$ cat src/rtl/alu_iter.sv
// Iterative ALU: single-cycle logic/add/compare, bit-serial shifts, optional
// shift-add multiply (enabled by defining ALU_ITER_MUL_EN).
module alu_iter #(
  parameter int unsigned WIDTH = 8
) (
  input  logic             Clk,
  input  logic             Rst_n,
  input  logic [WIDTH-1:0] A,
  input  logic [WIDTH-1:0] B,
  input  logic [3:0]       Op,
  input  logic             InValid,
  output logic             InReady,
  output logic [WIDTH-1:0] Result,
  output logic [4:0]       Flags,
  output logic             OutValid,
  input  logic             OutReady
);

  localparam int unsigned SH = $clog2(WIDTH);
  localparam int unsigned CW = SH + 1;
  localparam logic [CW-1:0] CNT_ONE = CW'(1);

  localparam logic [3:0] OP_ADD  = 4'd0;
  localparam logic [3:0] OP_SHL  = 4'd1;
  localparam logic [3:0] OP_SHR  = 4'd2;
  localparam logic [3:0] OP_AND  = 4'd3;
  localparam logic [3:0] OP_OR   = 4'd4;
  localparam logic [3:0] OP_XOR  = 4'd5;
  localparam logic [3:0] OP_NAND = 4'd6;
  localparam logic [3:0] OP_CMP  = 4'd7;
`ifdef ALU_ITER_MUL_EN
  localparam logic [3:0] OP_MUL  = 4'd8;
`endif

  typedef enum logic [1:0] {
    IDLE  = 2'd0,
    SHIFT = 2'd1,
`ifdef ALU_ITER_MUL_EN
    MUL   = 2'd2,
`endif
    DONE  = 2'd3
  } state_t;

  state_t               r_state;
  state_t               w_state_nxt;
  logic [WIDTH-1:0]     r_result;
  logic [4:0]           r_flags;
  logic [WIDTH-1:0]     r_acc;
  logic [CW-1:0]        r_cnt;
  logic                 r_dir;

  logic                 w_rdy;
  logic                 w_accept;
  logic                 w_is_shift;
  logic                 w_is_mul;
  logic                 w_load_fast;
  logic                 w_load_shift;
  logic                 w_load_mul;
  logic [SH-1:0]        w_amt;

  logic [WIDTH:0]       w_sum;
  logic [WIDTH-1:0]     w_fast_res;
  logic                 w_fast_c;
  logic                 w_fast_v;
  logic                 w_fast_err;
  logic [4:0]           w_fast_flags;

  logic [WIDTH-1:0]     w_sh_next;
  logic                 w_sh_out;

`ifdef ALU_ITER_MUL_EN
  logic [2*WIDTH-1:0]   r_prod;
  logic [WIDTH-1:0]     r_mcand;
  logic [WIDTH:0]       w_madd;
  logic [2*WIDTH-1:0]   w_prod_nxt;
`endif

  assign w_amt      = B[SH-1:0];
  assign w_is_shift = ((Op == OP_SHL) || (Op == OP_SHR)) && (w_amt != '0);
`ifdef ALU_ITER_MUL_EN
  assign w_is_mul   = (Op == OP_MUL);
`else
  assign w_is_mul   = 1'b0;
`endif

  assign InReady  = w_rdy;
  assign OutValid = (r_state == DONE);
  assign Result   = r_result;
  assign Flags    = r_flags;

  always_ff @(posedge Clk or negedge Rst_n) begin
    if (!Rst_n) r_state <= IDLE;
    else        r_state <= w_state_nxt;
  end

  // Readiness is gated by Rst_n so it reads 0 while reset is held,
  // then 1 immediately after release since the state is IDLE.
  always_comb begin
    w_state_nxt  = r_state;
    w_rdy        = 1'b0;
    unique case (r_state)
      IDLE:  w_rdy = 1'b1;
      SHIFT: if (r_cnt == CNT_ONE) w_state_nxt = DONE;
`ifdef ALU_ITER_MUL_EN
      MUL:   if (r_cnt == CNT_ONE) w_state_nxt = DONE;
`endif
      DONE: begin
        w_rdy = OutReady;
        if (OutReady) w_state_nxt = IDLE;
      end
      default: w_state_nxt = IDLE;
    endcase
    w_rdy        = w_rdy & Rst_n;
    w_accept     = InValid & w_rdy;
    w_load_shift = w_accept & w_is_shift;
    w_load_mul   = w_accept & w_is_mul;
    w_load_fast  = w_accept & ~w_is_shift & ~w_is_mul;
    if (w_load_shift) begin
      w_state_nxt = SHIFT;
`ifdef ALU_ITER_MUL_EN
    end else if (w_load_mul) begin
      w_state_nxt = MUL;
`endif
    end else if (w_load_fast) begin
      w_state_nxt = DONE;
    end
  end

  assign w_sum = {1'b0, A} + {1'b0, B};

  always_comb begin
    w_fast_res = '0;
    w_fast_c   = 1'b0;
    w_fast_v   = 1'b0;
    w_fast_err = 1'b0;
    case (Op)
      OP_ADD: begin
        w_fast_res = w_sum[WIDTH-1:0];
        w_fast_c   = w_sum[WIDTH];
        w_fast_v   = (A[WIDTH-1] == B[WIDTH-1]) && (w_sum[WIDTH-1] != A[WIDTH-1]);
      end
      OP_SHL, OP_SHR: w_fast_res = A;
      OP_AND:  w_fast_res = A & B;
      OP_OR:   w_fast_res = A | B;
      OP_XOR:  w_fast_res = A ^ B;
      OP_NAND: w_fast_res = ~(A & B);
      OP_CMP:  w_fast_res = (A >= B) ? '1 : '0;
      default: w_fast_err = 1'b1;
    endcase
    if (w_fast_err) w_fast_flags = 5'b10000;
    else            w_fast_flags = {1'b0, w_fast_v, w_fast_res[WIDTH-1], w_fast_c, ~|w_fast_res};
  end

  assign w_sh_next = r_dir ? {1'b0, r_acc[WIDTH-1:1]} : {r_acc[WIDTH-2:0], 1'b0};
  assign w_sh_out  = r_dir ? r_acc[0] : r_acc[WIDTH-1];

`ifdef ALU_ITER_MUL_EN
  // Upper half accumulates A when the current multiplier bit (held in the
  // low half) is set; the whole product then shifts right one place.
  assign w_madd     = {1'b0, r_prod[2*WIDTH-1:WIDTH]} + (r_prod[0] ? {1'b0, r_mcand} : '0);
  assign w_prod_nxt = {w_madd, r_prod[WIDTH-1:1]};
`endif

  always_ff @(posedge Clk or negedge Rst_n) begin
    if (!Rst_n) begin
      r_result <= '0;
      r_flags  <= '0;
      r_acc    <= '0;
      r_cnt    <= '0;
      r_dir    <= 1'b0;
`ifdef ALU_ITER_MUL_EN
      r_prod   <= '0;
      r_mcand  <= '0;
`endif
    end else begin
      if (w_load_fast) begin
        r_result <= w_fast_res;
        r_flags  <= w_fast_flags;
      end
      if (w_load_shift) begin
        r_acc <= A;
        r_cnt <= CW'(w_amt);
        r_dir <= (Op == OP_SHR);
      end
      if (r_state == SHIFT) begin
        r_acc <= w_sh_next;
        r_cnt <= r_cnt - CNT_ONE;
        if (r_cnt == CNT_ONE) begin
          r_result <= w_sh_next;
          r_flags  <= {2'b00, w_sh_next[WIDTH-1], w_sh_out, ~|w_sh_next};
        end
      end
`ifdef ALU_ITER_MUL_EN
      if (w_load_mul) begin
        r_prod  <= {{WIDTH{1'b0}}, B};
        r_mcand <= A;
        r_cnt   <= CW'(WIDTH);
      end
      if (r_state == MUL) begin
        r_prod <= w_prod_nxt;
        r_cnt  <= r_cnt - CNT_ONE;
        if (r_cnt == CNT_ONE) begin
          r_result <= w_prod_nxt[WIDTH-1:0];
          r_flags  <= {2'b00, w_prod_nxt[WIDTH-1], |w_prod_nxt[2*WIDTH-1:WIDTH],
                       ~|w_prod_nxt[WIDTH-1:0]};
        end
      end
`endif
    end
  end

endmodule

$ cat config.mk
export PLATFORM = asap7
export DESIGN_NAME = alu_iter
export DESIGN_NICKNAME = d
export VERILOG_FILES = /design/src/rtl/alu_iter.sv
export SDC_FILE = /design/constraint.sdc
export NUM_CORES = 1
export LEC_CHECK = 0
export ABC_CLOCK_PERIOD_IN_PS = 710
export BUFFER_PORTS_ARGS = -buffer_cell BUFx2_ASAP7_75t_R
export CORE_ASPECT_RATIO = 0.6
export CORE_MARGIN = 1
export CORE_UTILIZATION = 60
export CORNER = TC
export DETAILED_ROUTE_END_ITERATION = 16
export GPL_TIMING_DRIVEN = 0
export MAX_ROUTING_LAYER = M5
export PLACE_DENSITY = 0.84
export SLEW_MARGIN = 15
export SYNTH_ARGS = -nofsm -noshare
export SYNTH_HDL_FRONTEND = slang
export SYNTH_SLANG_ARGS = --single-unit
$ cat constraint.sdc
# times in ps, capacitances in fF
create_clock -name Clk -period 710 [get_ports Clk]
set_input_delay 0 -clock Clk [delete_from_list [all_inputs] [get_ports Clk]]
set_output_delay 0 -clock Clk [all_outputs]
set_load 2 [all_outputs]
# Yosys cells after proc, flatten, opt, wreduce, memory -nomap -nowiden
# Cells that the tools add are included.
# classes
add_sub_neg	2
n_lt_le_gt_ge	1
eq_ne	15
mux	23
bitwise_logic	9
n_reduce_logical	14
# ops
cell	count
$mux W8	7
$pmux W8 S7	1
$reduce_or A8 Y1	3
$mux W5	4
$eq A4 B3 Y1 const B	4
$add A8 B8 Y9	1
$and A8 B8 Y8	1
$eq A4 B1 Y1 const B	2
$eq A4 B2 Y1 const B	2
$ge A8 B8 Y1	1
$mux W2	4
$mux W4	2
$not A8 Y8	1
$or A8 B8 Y8	1
$xor A8 B8 Y8	1
$pmux W2 S3	1
$and A1 B1 Y1	4
$logic_not A4 Y1	1
$ne A4 B1 Y1 const B	1
$ne A4 B4 Y1 const B	1
$sub A4 B1 Y4 const B	1
$mux W1	3
$ne A3 B3 Y1 const B	1
$reduce_and A3 Y1	1
other kinds (13)	15
# word_totals
register_bits	28
input_bits	24

# Logic depth before layout (Yosys ltp)
# Gate-level depths: netlist (run 1).
# logic_depth
depth_word	9
depth_mapped	9
ltp_nobuf	8

# Least setup slack after synthesis (run 1)
# No wires, ideal clock.
# synth_timing
kind	register to register
from	register r_state[1]
to	register r_cnt[1]
setup_time_ps	21.3
arrival_time_ps	272.0
slack_ps	416.6
stages_incl_launch_ff	9
n_path_buf	1
synth_period_minus_slack_ps	293.4
path_cell_list	DFFASRHQNx1 -> AND2x2 -> AO21x1 -> AND3x1 -> BUFx3 -> NAND2x2 -> AND2x4 -> AO21x1 -> AO221x1
# synth_via
elab_chain_cells	6
word_cells_on_any_way	9
# synth_rtl
item	line	rtl
start, declared	44	state_t r_state;
start signal, assigned	93	else r_state <= w_state_nxt;
$eq A2 B2 Y1 / $logic_not A2 Y1 (equally long branches)	101	unique case (r_state)
$pmux W1 S2	101	
$and A1 B1 Y1	113	w_rdy = w_rdy & Rst_n;
$and A1 B1 Y1	114	w_accept = InValid & w_rdy;
$and A1 B1 Y1	115	w_load_shift = w_accept & w_is_shift;
$reduce_bool A2 Y1 (no line)	n/a	
end signal, assigned	182	r_cnt <= CW'(w_amt);
end signal, assigned	187	r_cnt <= r_cnt - CNT_ONE;
end, declared	49	logic [CW-1:0] r_cnt;
# Parallel ways exist; a longest one is shown, timed or not.
# A chain may end at the register's enable or synchronous reset.

# Worst setup path in the final report (run 1)
# Same ends and word-level chain as after synthesis.

==> flow_metrics.env, run 1 <==
export IMPL_status="complete, no violations"
export IMPL_crit_chain="AND2x2 -> AO21x1 -> AND3x1 -> BUFx3 -> NAND2x2 -> AND2x4 -> AO21x1 -> AO221x1"
export IMPL_synth_seq_cells=27
export IMPL_ys_async_sr_fraction_pct=100
export IMPL_synth_most_common_cell="INVx1"
export IMPL_cts_sinks=27
export IMPL_synth_area_top_cells="DFFASRHQNx1, AO21x1, AND2x2, OA21x2, AOI21x1"
export IMPL_hpwl_um=726
export IMPL_fin_util_pct=72.2
export IMPL_finalSetupViolCount=0
export IMPL_wl_m2_um=370
export IMPL_internal_power_mw=0.183
export IMPL_first_iter_violations=109
export IMPL_first_pass_iters=3
export IMPL_slowest_delay_ps=87
export IMPL_seqPwrFrac_pct=31.4
export IMPL_setup_worst_path_start_class="register"
export IMPL_io_buffers=29
export IMPL_cts_hold_buf=17
export IMPL_via_count=3474
export IMPL_holdCritStartpoint="A[6]"
export IMPL_grt_pass1_vias=3043
export IMPL_drt_total_wl_um=928
export IMPL_required_ps=751
export IMPL_netlist_top_cell_by_area="DFFASRHQNx1"
export IMPL_cts_tree="done"
export IMPL_slew_violations=0
export IMPL_clkPwrFrac_pct=7.4
export IMPL_crit_path_max_fanout=10
export IMPL_antenna_diode_count=0
export IMPL_drive_gt1_share_pct=43.3
export IMPL_synth_main_ff_cell="DFFASRHQNx1"
export IMPL_fmax_mhz=3030
export IMPL_cts_made_buffers=3
export IMPL_leakage_nw=35.6
export IMPL_grt_max_degree=28
export IMPL_post_route_period_util_pct=46.4
export IMPL_r2r_start="r_state[1]$_DFFE_PN0P_"
export IMPL_syn_area_per_cell_um2=0.126
export IMPL_die_y_um=8.48
export IMPL_synth_commonest_cells="INVx1, AO21x1, DFFASRHQNx1"
export IMPL_comb_power_share_pct=61.2
export IMPL_start_util_pct=62.9
export IMPL_slew_headroom_pct=61.7
export IMPL_viasPerCell=7.64
export IMPL_finalNetCount=435
export IMPL_setup_tns_final_ps=0
export IMPL_crit_type="register to register"
export IMPL_clock_skew_ps=5.12
export IMPL_startpoint="r_state[1]$_DFFE_PN0P_"
export IMPL_maxCapViolCount=0
export IMPL_finalWeightedCongestion=0.622
export IMPL_cts_setup_buffers=0
export IMPL_grt_first_pass_wirelength_um=1490
export IMPL_synth_cell_types=47
export IMPL_detail_route_wl_per_cell_um=2.04
export IMPL_dp_cells=434
export IMPL_ctsResizeCount=0
export IMPL_hp_class="input port to register"
export IMPL_dr_wl_m3_um=398
export IMPL_rows=23
export IMPL_area_delta_synth_final_pct=14.8
export IMPL_drc=0
export IMPL_yosysSeqAreaShare_pct=24.4
export IMPL_dieArea_um2=108
export IMPL_max_clock_path_buffers=2
export IMPL_synth_top_area_share_pct=24.4
export IMPL_critPathSlowestCell="DFFASRHQNx1"
export IMPL_synth_warnings=1
export IMPL_rsz0062_at_grt="no"
export IMPL_grt_usage_pct=13.9
export IMPL_p_sw_share_pct=41.5
export IMPL_tightest_slew_ps=123
export IMPL_end_kind="register"
export IMPL_synth_cell_area_um2=41.9
export IMPL_switchingPower_mw=0.130
export IMPL_min_period_ps=330
export IMPL_arrival_ps=370
export IMPL_irDropWorstVdd_mv=3.91
export IMPL_clkTransAtPathRegs_ps=32
export IMPL_synth_cells=333
export IMPL_gr_total_overflow=0
export IMPL_powerDensity_mw_per_mm2=6510
export IMPL_core_area_um2=66.7
export IMPL_crit_path_frequent_cell="AO21x1"
export IMPL_cts_root_buf="BUFx4"
export IMPL_hold_viol=0
export IMPL_h_tree_depth=1
export IMPL_num_io_pins=39
export IMPL_ant_nets=0
export IMPL_fillers=355
export IMPL_die_x_um=12.8
export IMPL_instances_no_fill=455
export IMPL_m4_length_um=138
export IMPL_insertion_delay_ps=57
-- state kept, by name (all words and copies together) (netlist names) --
| signal | count |
|---|---|
| r_dir | 1 |
| r_acc | 8 |
| Flags | 5 |
| r_cnt | 4 |
| Result | 7 |
| r_state | 2 |
-- power by group through the flow --
stage,logic [mW],clock network [mW],registers [mW]
after global routing,0.200,0.0246,0.100
after global placement,0.186,0,0.0997
after detailed placement,0.189,0,0.0995
final,0.192,0.0233,0.0984
after floorplan,0.158,0,0.0964
after CTS,0.191,0.0231,0.0982
-- cell families (layout without fill, tap and decap cells) --
kind of cell / Yosys count / in the layout / share of synthesized area (%)
xor gates and xnor gates: 11 / 11 / 4.31
DFF: 27 / 27 / 24.4
AOI/OAI and AO/OA: 119 / 119 / 34.0
adders and majority gates: 4 / 4 / 1.43
and+or+nand+nor: 114 / 114 / 26.3
buffers and inverters: 57 / 107 / 9.42
other: 1 / 27 / 0.104
-- worst max-delay path: cells and delay by family (launching register included) --
kind / cells / cell delay, ps
AO/OA/AOI/OAI: 3 / 70
flip-flops: 1 / 87
buffers and inverters: 1 / 31
AND/OR/NAND/NOR: 4 / 121
-- area by class of cell --
| class | count | area, µm² | area share, % |
|---|---|---|---|
| repair buffers | 46 | 3.35 | 6.96 |
| clock inverters | 1 | 0.0875 | 0.182 |
| well taps | 46 | 1.34 | 2.78 |
| inverters | 35 | 1.60 | 3.33 |
| flip-flops and latches | 27 | 10.2 | 21.2 |
| plain buffers | 22 | 2.35 | 4.87 |
| multi-input cells | 248 | 27.7 | 57.5 |
| clock buffers | 3 | 0.306 | 0.636 |
| tie cells | 27 | 1.18 | 2.45 |
-- placed cells by master, fill, tap and decap left out, drive strengths merged, types with 2 or more instances in the layout --
cell type,instances
BUF,71
INV,36
AO21,30
AND2,29
DFFASRHQN,27
TIEHI,27
OA21,18
NAND2,18
AOI21,14
AND3,13
OAI21,13
OR2,13
OA211,12
NOR2,12
AO221,10
OR3,9
XNOR2,8
OR4,7
AND4,7
AO32,6
AO31,5
AND5,4
AOI22,3
MAJ,3
OA31,3
XOR2,3
AOI211,2
AO22,2
-- routing by layer --
| metal | global-route usage (%) | part of all wire [%] |
|---|---|---|
| M2 | 28.7 | 40 |
| M6 | - | 0 |
| M5 | 1.74 | 2.2 |
| M3 | 19.1 | 43 |
| M4 | 2.23 | 15 |
| M7 | - | 0 |
-- path summary, 6_finish.rpt --
path | slack, ps | cells after the start | to
worst max-delay path | 380 | 8 | r_cnt[1]$_DFFE_PN0P_
worst min-delay path | 0.8 | 4 | r_acc[6]$_DFFE_PN0P_
worst max register to register | 380 | 8 | r_cnt[1]$_DFFE_PN0P_
worst min register to register | 60 | 1 | r_acc[3]$_DFFE_PN0P_
max in group asynchronous | 668 | 4 | Flags[0]$_DFF_PN0_
min in group asynchronous | 11 | 4 | r_cnt[1]$_DFFE_PN0P_
-- per-stage QoR --
step                      area [µm²]  setup slack, ps  hold slack (ps)  total power, mW
after CTS                       48.2              382             1.49            0.313
after global placement          46.5              387             23.6            0.286
after detailed placement        46.5              388             24.5            0.288
after floorplan                 43.1              417            -21.2            0.254
after global routing            48.2              369            0.604            0.325
final                           48.2              380            0.822            0.314
No activity file was read; power rests on OpenSTA's default activity.
==> run 2, diff against run 1 <==
- ABC_CLOCK_PERIOD_IN_PS: 710 -> 274
- CORE_UTILIZATION: 60 -> 54
- PLACE_DENSITY: 0.84 -> 0.8
- clock period: 710 -> 274 ps (I/O delays scaled with it)
==> flow_metrics.env, run 2 (synthesis gave the netlist of run 1 again) <==
export IMPL_status="complete, but fails checks"
export IMPL_violations="setup timing"
export IMPL_seqPwrFrac_pct=29.9
export IMPL_hp_class="input port to register"
export IMPL_design_area_um2=50.3
export IMPL_wl_m2_um=392
export IMPL_arrival_ps=354
export IMPL_switchingPower_mw=0.350
export IMPL_r2r_start="r_state[1]$_DFFE_PN0P_"
export IMPL_hold_viol=0
export IMPL_core_area_um2=73.5
export IMPL_finalWeightedCongestion=0.626
export IMPL_detail_route_wl_per_cell_um=2.07
export IMPL_first_iter_violations=82
export IMPL_finalNetCount=450
export IMPL_cts_tree="done"
export IMPL_layout_commonest_cell="BUFx2"
export IMPL_crit_type="register to register"
export IMPL_setup_slack_ps=-26.3
export IMPL_crit_end="r_cnt[0]$_DFFE_PN0P_"
export IMPL_cts_made_buffers=3
export IMPL_powerDensity_mw_per_mm2=17000
export IMPL_dieArea_um2=118
export IMPL_post_route_period_util_pct=110
export IMPL_setup_tns_final_ps=-321
export IMPL_maxCapViolCount=0
export IMPL_fillers=413
export IMPL_hpwl_um=752
export IMPL_via_count=3555
export IMPL_comb_power_share_pct=63.1
export IMPL_antenna_diode_count=0
export IMPL_cts_sinks=27
export IMPL_r2r_setup_slack_ps=-26
export IMPL_dr_wl_m3_um=438
export IMPL_end_kind="register"
export IMPL_setup_worst_path_start_class="register"
export IMPL_dp_worst_setup_slack_ps=-33.7
export IMPL_largest_register="r_acc"
export IMPL_rsz0062_at_grt="yes"
export IMPL_final_cell_mix="BUFx2, INVx1, AO21x1"
export IMPL_required_ps=328
export IMPL_insertion_delay_ps=56
export IMPL_crit_path_max_fanout=5
export IMPL_fmax_mhz=3330
export IMPL_m4_length_um=133
export IMPL_internal_power_mw=0.502
export IMPL_leakage_nw=39.6
export IMPL_drive_gt1_share_pct=45.8
export IMPL_area_delta_synth_final_pct=19.8
export IMPL_p_total_mw=0.853
export IMPL_startpoint="r_state[1]$_DFFE_PN0P_"
export IMPL_finalSetupViolCount=24
export IMPL_drc=0
export IMPL_p_sw_share_pct=41.1
export IMPL_die_y_um=8.83
export IMPL_detailed_place_area_um2=46.7
export IMPL_clkPwrFrac_pct=7.0
export IMPL_clock_skew_ps=3.76
export IMPL_die_x_um=13.4
export IMPL_hold_ws_ps=3.05
export IMPL_drt_total_wl_um=977
export IMPL_grt_max_degree=28
export IMPL_timing_rr_end="r_cnt[0]$_DFFE_PN0P_"
export IMPL_io_buffers=29
export IMPL_rows=24
export IMPL_cts_root_buf="BUFx4"
export IMPL_grt_first_pass_wirelength_um=1540
export IMPL_viasPerCell=7.53
export IMPL_gr_total_overflow=0
export IMPL_start_util_pct=57.1
export IMPL_worst_r2r_cell_count=8
export IMPL_first_pass_iters=4
export IMPL_grt_usage_pct=13.1
export IMPL_grt_pass1_vias=3079
export IMPL_clkTransAtPathRegs_ps=28
export IMPL_slew_headroom_pct=61.7
export IMPL_h_tree_depth=1
export IMPL_irDropWorstVdd_mv=5.47
export IMPL_ant_nets=0
export IMPL_tightest_slew_ps=123
export IMPL_min_period_ps=300
export IMPL_num_io_pins=39
export IMPL_max_clock_path_buffers=2
export IMPL_slew_violations=0
export IMPL_largest_reg_flops=8
[run 2: worst min-delay path by stage]
stage	from	end	cells past startpoint
floorplan	Rst_n	Flags[0]$_DFF_PN0_	0
global placement	Rst_n	r_state[0]$_DFFE_PN0P_	1
detailed placement	Rst_n	r_state[1]$_DFFE_PN0P_	1
CTS	OutReady	r_state[1]$_DFFE_PN0P_	6
global route	OutReady	r_state[1]$_DFFE_PN0P_	6
finish	OutReady	r_state[1]$_DFFE_PN0P_	6
[run 2: final cells by class]
class	count	area, µm²	share of cell area, %
Multi-Input combinational cell	248	28.1	55.9
Sequential cell	27	10.2	20.4
Timing Repair Buffer	61	4.81	9.57
Buffer	22	2.52	5.02
Inverter	35	1.60	3.19
Tap cell	48	1.40	2.78
Tie cell	27	1.18	2.35
Clock buffer	3	0.306	0.609
Clock inverter	1	0.0875	0.174
[run 2: power by group through the flow]
| stage | clock [mW] | sequential (mW) | combinational, mW |
|---|---|---|---|
| after floorplan | 0 | 0.250 | 0.409 |
| after global placement | 0 | 0.258 | 0.483 |
| after detailed placement | 0 | 0.260 | 0.489 |
| after CTS | 0.0602 | 0.254 | 0.517 |
| after global routing | 0.0632 | 0.259 | 0.560 |
| final | 0.0596 | 0.255 | 0.538 |
[run 2: metal layers]
metal  global-route usage, %  share of wire (%)
M2                      27.4                 40
M6                         -                  0
M7                         -                  0
M5                     0.985                1.2
M3                      18.0                 45
M4                      2.50                 14
[run 2: stage by stage]
| step | util (%) | std cells |
|---|---|---|
| after global routing | 68.4 | 472 |
| after floorplan | - | 359 |
| after detailed placement | 63.6 | 436 |
| final | 68.4 | 472 |
| after CTS | 66.6 | 463 |
| after global placement | 63.6 | 436 |
[run 2: what timing repair did]
item                                    CTS  global route
pin swaps                                 6            17
setup buffers                             8             9
endpoints found under the setup margin   22            24
hold buffers                             15             0
resized for setup                         2             6
endpoints found under the hold margin    38             0
[run 2: worst max-delay path, stage by stage, from the launching register on]
cell and delay (ps):
DFFASRHQNx1 85, AND2x2 33, AO21x1 26, AND3x4 28, BUFx6f 21, BUFx6f 17
AND2x4 21, OR3x1 28, OA211x2 38
==> run 3, diff against run 2 <==
- SETUP_SLACK_MARGIN: not set -> 15.0
==> flow_metrics.env, run 3 (synthesis gave the netlist of run 1 again) <==
export IMPL_first_pass_iters=3
export IMPL_core_area_um2=73.5
export IMPL_r2r_setup_slack_ps=-24
export IMPL_area_delta_synth_final_pct=20.6
export IMPL_crit_chain="AND2x2 -> AO21x1 -> AND3x2 -> BUFx6f -> NAND2x1 -> AO21x1 -> OA21x2 -> AO31x2"
export IMPL_largest_register="r_acc"
export IMPL_clkTransAtPathRegs_ps=29
export IMPL_largest_reg_flops=8
export IMPL_drt_total_wl_um=988
export IMPL_clkPwrFrac_pct=6.8
export IMPL_post_route_period_util_pct=109
export IMPL_final_cell_mix="BUFx2, INVx1, AO21x1"
export IMPL_setup_slack_ps=-24.3
export IMPL_violations="setup timing"
export IMPL_whs_path_depth=6
export IMPL_critPathSlowestCell="DFFASRHQNx1"
export IMPL_min_period_ps=298
export IMPL_leakage_nw=40.3
export IMPL_grt_usage_pct=13.6
export IMPL_drive_gt1_share_pct=45.4
export IMPL_powerDensity_mw_per_mm2=17500
export IMPL_crit_type="register to register"
export IMPL_cts_tree="done"
export IMPL_finalWeightedCongestion=0.639
export IMPL_cts_sinks=27
export IMPL_grt_pass1_vias=3218
export IMPL_status="complete, but fails checks"
export IMPL_die_x_um=13.4
export IMPL_gr_total_overflow=0
export IMPL_fillers=390
export IMPL_slew_violations=0
export IMPL_grt_max_degree=28
export IMPL_dr_wl_m3_um=438
export IMPL_slew_headroom_pct=61.7
export IMPL_layout_commonest_cell="BUFx2"
export IMPL_die_y_um=8.83
export IMPL_slowest_delay_ps=85
export IMPL_detail_route_wl_per_cell_um=2.10
export IMPL_p_sw_share_pct=40.3
export IMPL_cts_root_buf="BUFx4"
export IMPL_dp_worst_setup_slack_ps=-33.5
export IMPL_hpwl_um=753
export IMPL_setup_worst_path_start_class="register"
export IMPL_worst_r2r_cell_count=8
export IMPL_num_io_pins=39
export IMPL_io_buffers=29
export IMPL_wl_m2_um=404
export IMPL_end_kind="register"
export IMPL_via_count=3590
export IMPL_ant_nets=0
export IMPL_seqPwrFrac_pct=29.0
export IMPL_dieArea_um2=118
export IMPL_internal_power_mw=0.528
export IMPL_insertion_delay_ps=56
export IMPL_cts_made_buffers=3
export IMPL_h_tree_depth=1
export IMPL_detailed_place_area_um2=46.8
export IMPL_hp_class="input port to register"
export IMPL_p_total_mw=0.884
export IMPL_start_util_pct=57.1
export IMPL_finalSetupViolCount=23
export IMPL_rsz0062_at_grt="yes"
export IMPL_hold_viol=0
export IMPL_grt_first_pass_wirelength_um=1590
export IMPL_arrival_ps=340
export IMPL_design_area_um2=50.6
export IMPL_required_ps=316
export IMPL_fmax_mhz=3350
export IMPL_first_iter_violations=72
export IMPL_m4_length_um=128
export IMPL_crit_path_max_fanout=5
export IMPL_antenna_diode_count=0
export IMPL_drc=0
export IMPL_switchingPower_mw=0.356
export IMPL_viasPerCell=7.62
export IMPL_max_clock_path_buffers=2
export IMPL_hold_ws_ps=2.58
export IMPL_crit_path_frequent_cell="AO21x1"
export IMPL_maxCapViolCount=0
export IMPL_clock_skew_ps=3.42
export IMPL_finalNetCount=449
export IMPL_tightest_slew_ps=123
export IMPL_comb_power_share_pct=64.2
export IMPL_irDropWorstVdd_mv=6.02
export IMPL_rows=24
run 3: cell type report:
type,count,area (µm²),area share (%)
Buffer,22,2.54,5.02
Clock buffer,3,0.306,0.605
Clock inverter,1,0.0875,0.173
Inverter,35,1.60,3.17
Multi-Input combinational cell,249,28.1,55.6
Sequential cell,27,10.2,20.2
Tap cell,48,1.40,2.77
Tie cell,27,1.18,2.33
Timing Repair Buffer,59,5.12,10.1
run 3: through the flow:
stage	std cells	utilization (%)	setup TNS, ps
floorplan	359	-	-43.9
global placement	436	63.7	-208
detailed placement	436	63.7	-252
CTS	471	68.8	-204
global route	471	68.8	-395
finish	471	68.8	-282
run 3: power groups by stage:
stage                     logic (mW)  clock network [mW]  registers [mW]
after floorplan                0.413                   0           0.250
after global placement         0.487                   0           0.258
after detailed placement       0.492                   0           0.260
after CTS                      0.564              0.0608           0.255
after global routing           0.591              0.0634           0.260
final                          0.567              0.0604           0.256
run 3: worst paths after layout:
kind / to / startpoint
worst min register to register: r_acc[3]$_DFFE_PN0P_ / r_acc[3]$_DFFE_PN0P_
max in group asynchronous: Result[5]$_DFF_PN0_ / Rst_n
worst max register to register: Flags[0]$_DFF_PN0_ / r_state[1]$_DFFE_PN0P_
min in group asynchronous: r_cnt[0]$_DFFE_PN0P_ / Rst_n
worst min-delay path: r_state[1]$_DFFE_PN0P_ / OutReady
worst max-delay path: Flags[0]$_DFF_PN0_ / r_state[1]$_DFFE_PN0P_
run 3: metal layers:
layer / part of all wire [%] / global-route usage, % / vias to the layer above
M7: 0 / - / -
M6: 0 / - / 0
M5: 1.6 / 1.35 / 0
M4: 13 / 2.74 / 20
M3: 44 / 19.0 / 298
M2: 41 / 27.8 / 1937
M1: - / - / 1335
run 3: critical path, delay by kind of cell (launching register included):
| kind | cells | cell delay, ps |
|---|---|---|
| AO/OA/AOI/OAI | 4 | 93 |
| flip-flops | 1 | 85 |
| AND/OR/NAND/NOR | 3 | 81 |
| buffers and inverters | 1 | 22 |
run 3: what timing repair did:
item / in CTS / in global routing
setup buffers: 14 / 0
hold endpoints to repair: 38 / 0
gates cloned: 2 / 0
hold buffers: 15 / 0
pin swaps: 14 / 1
gates resized for setup: 14 / 1
endpoints found under the setup margin: 25 / 27
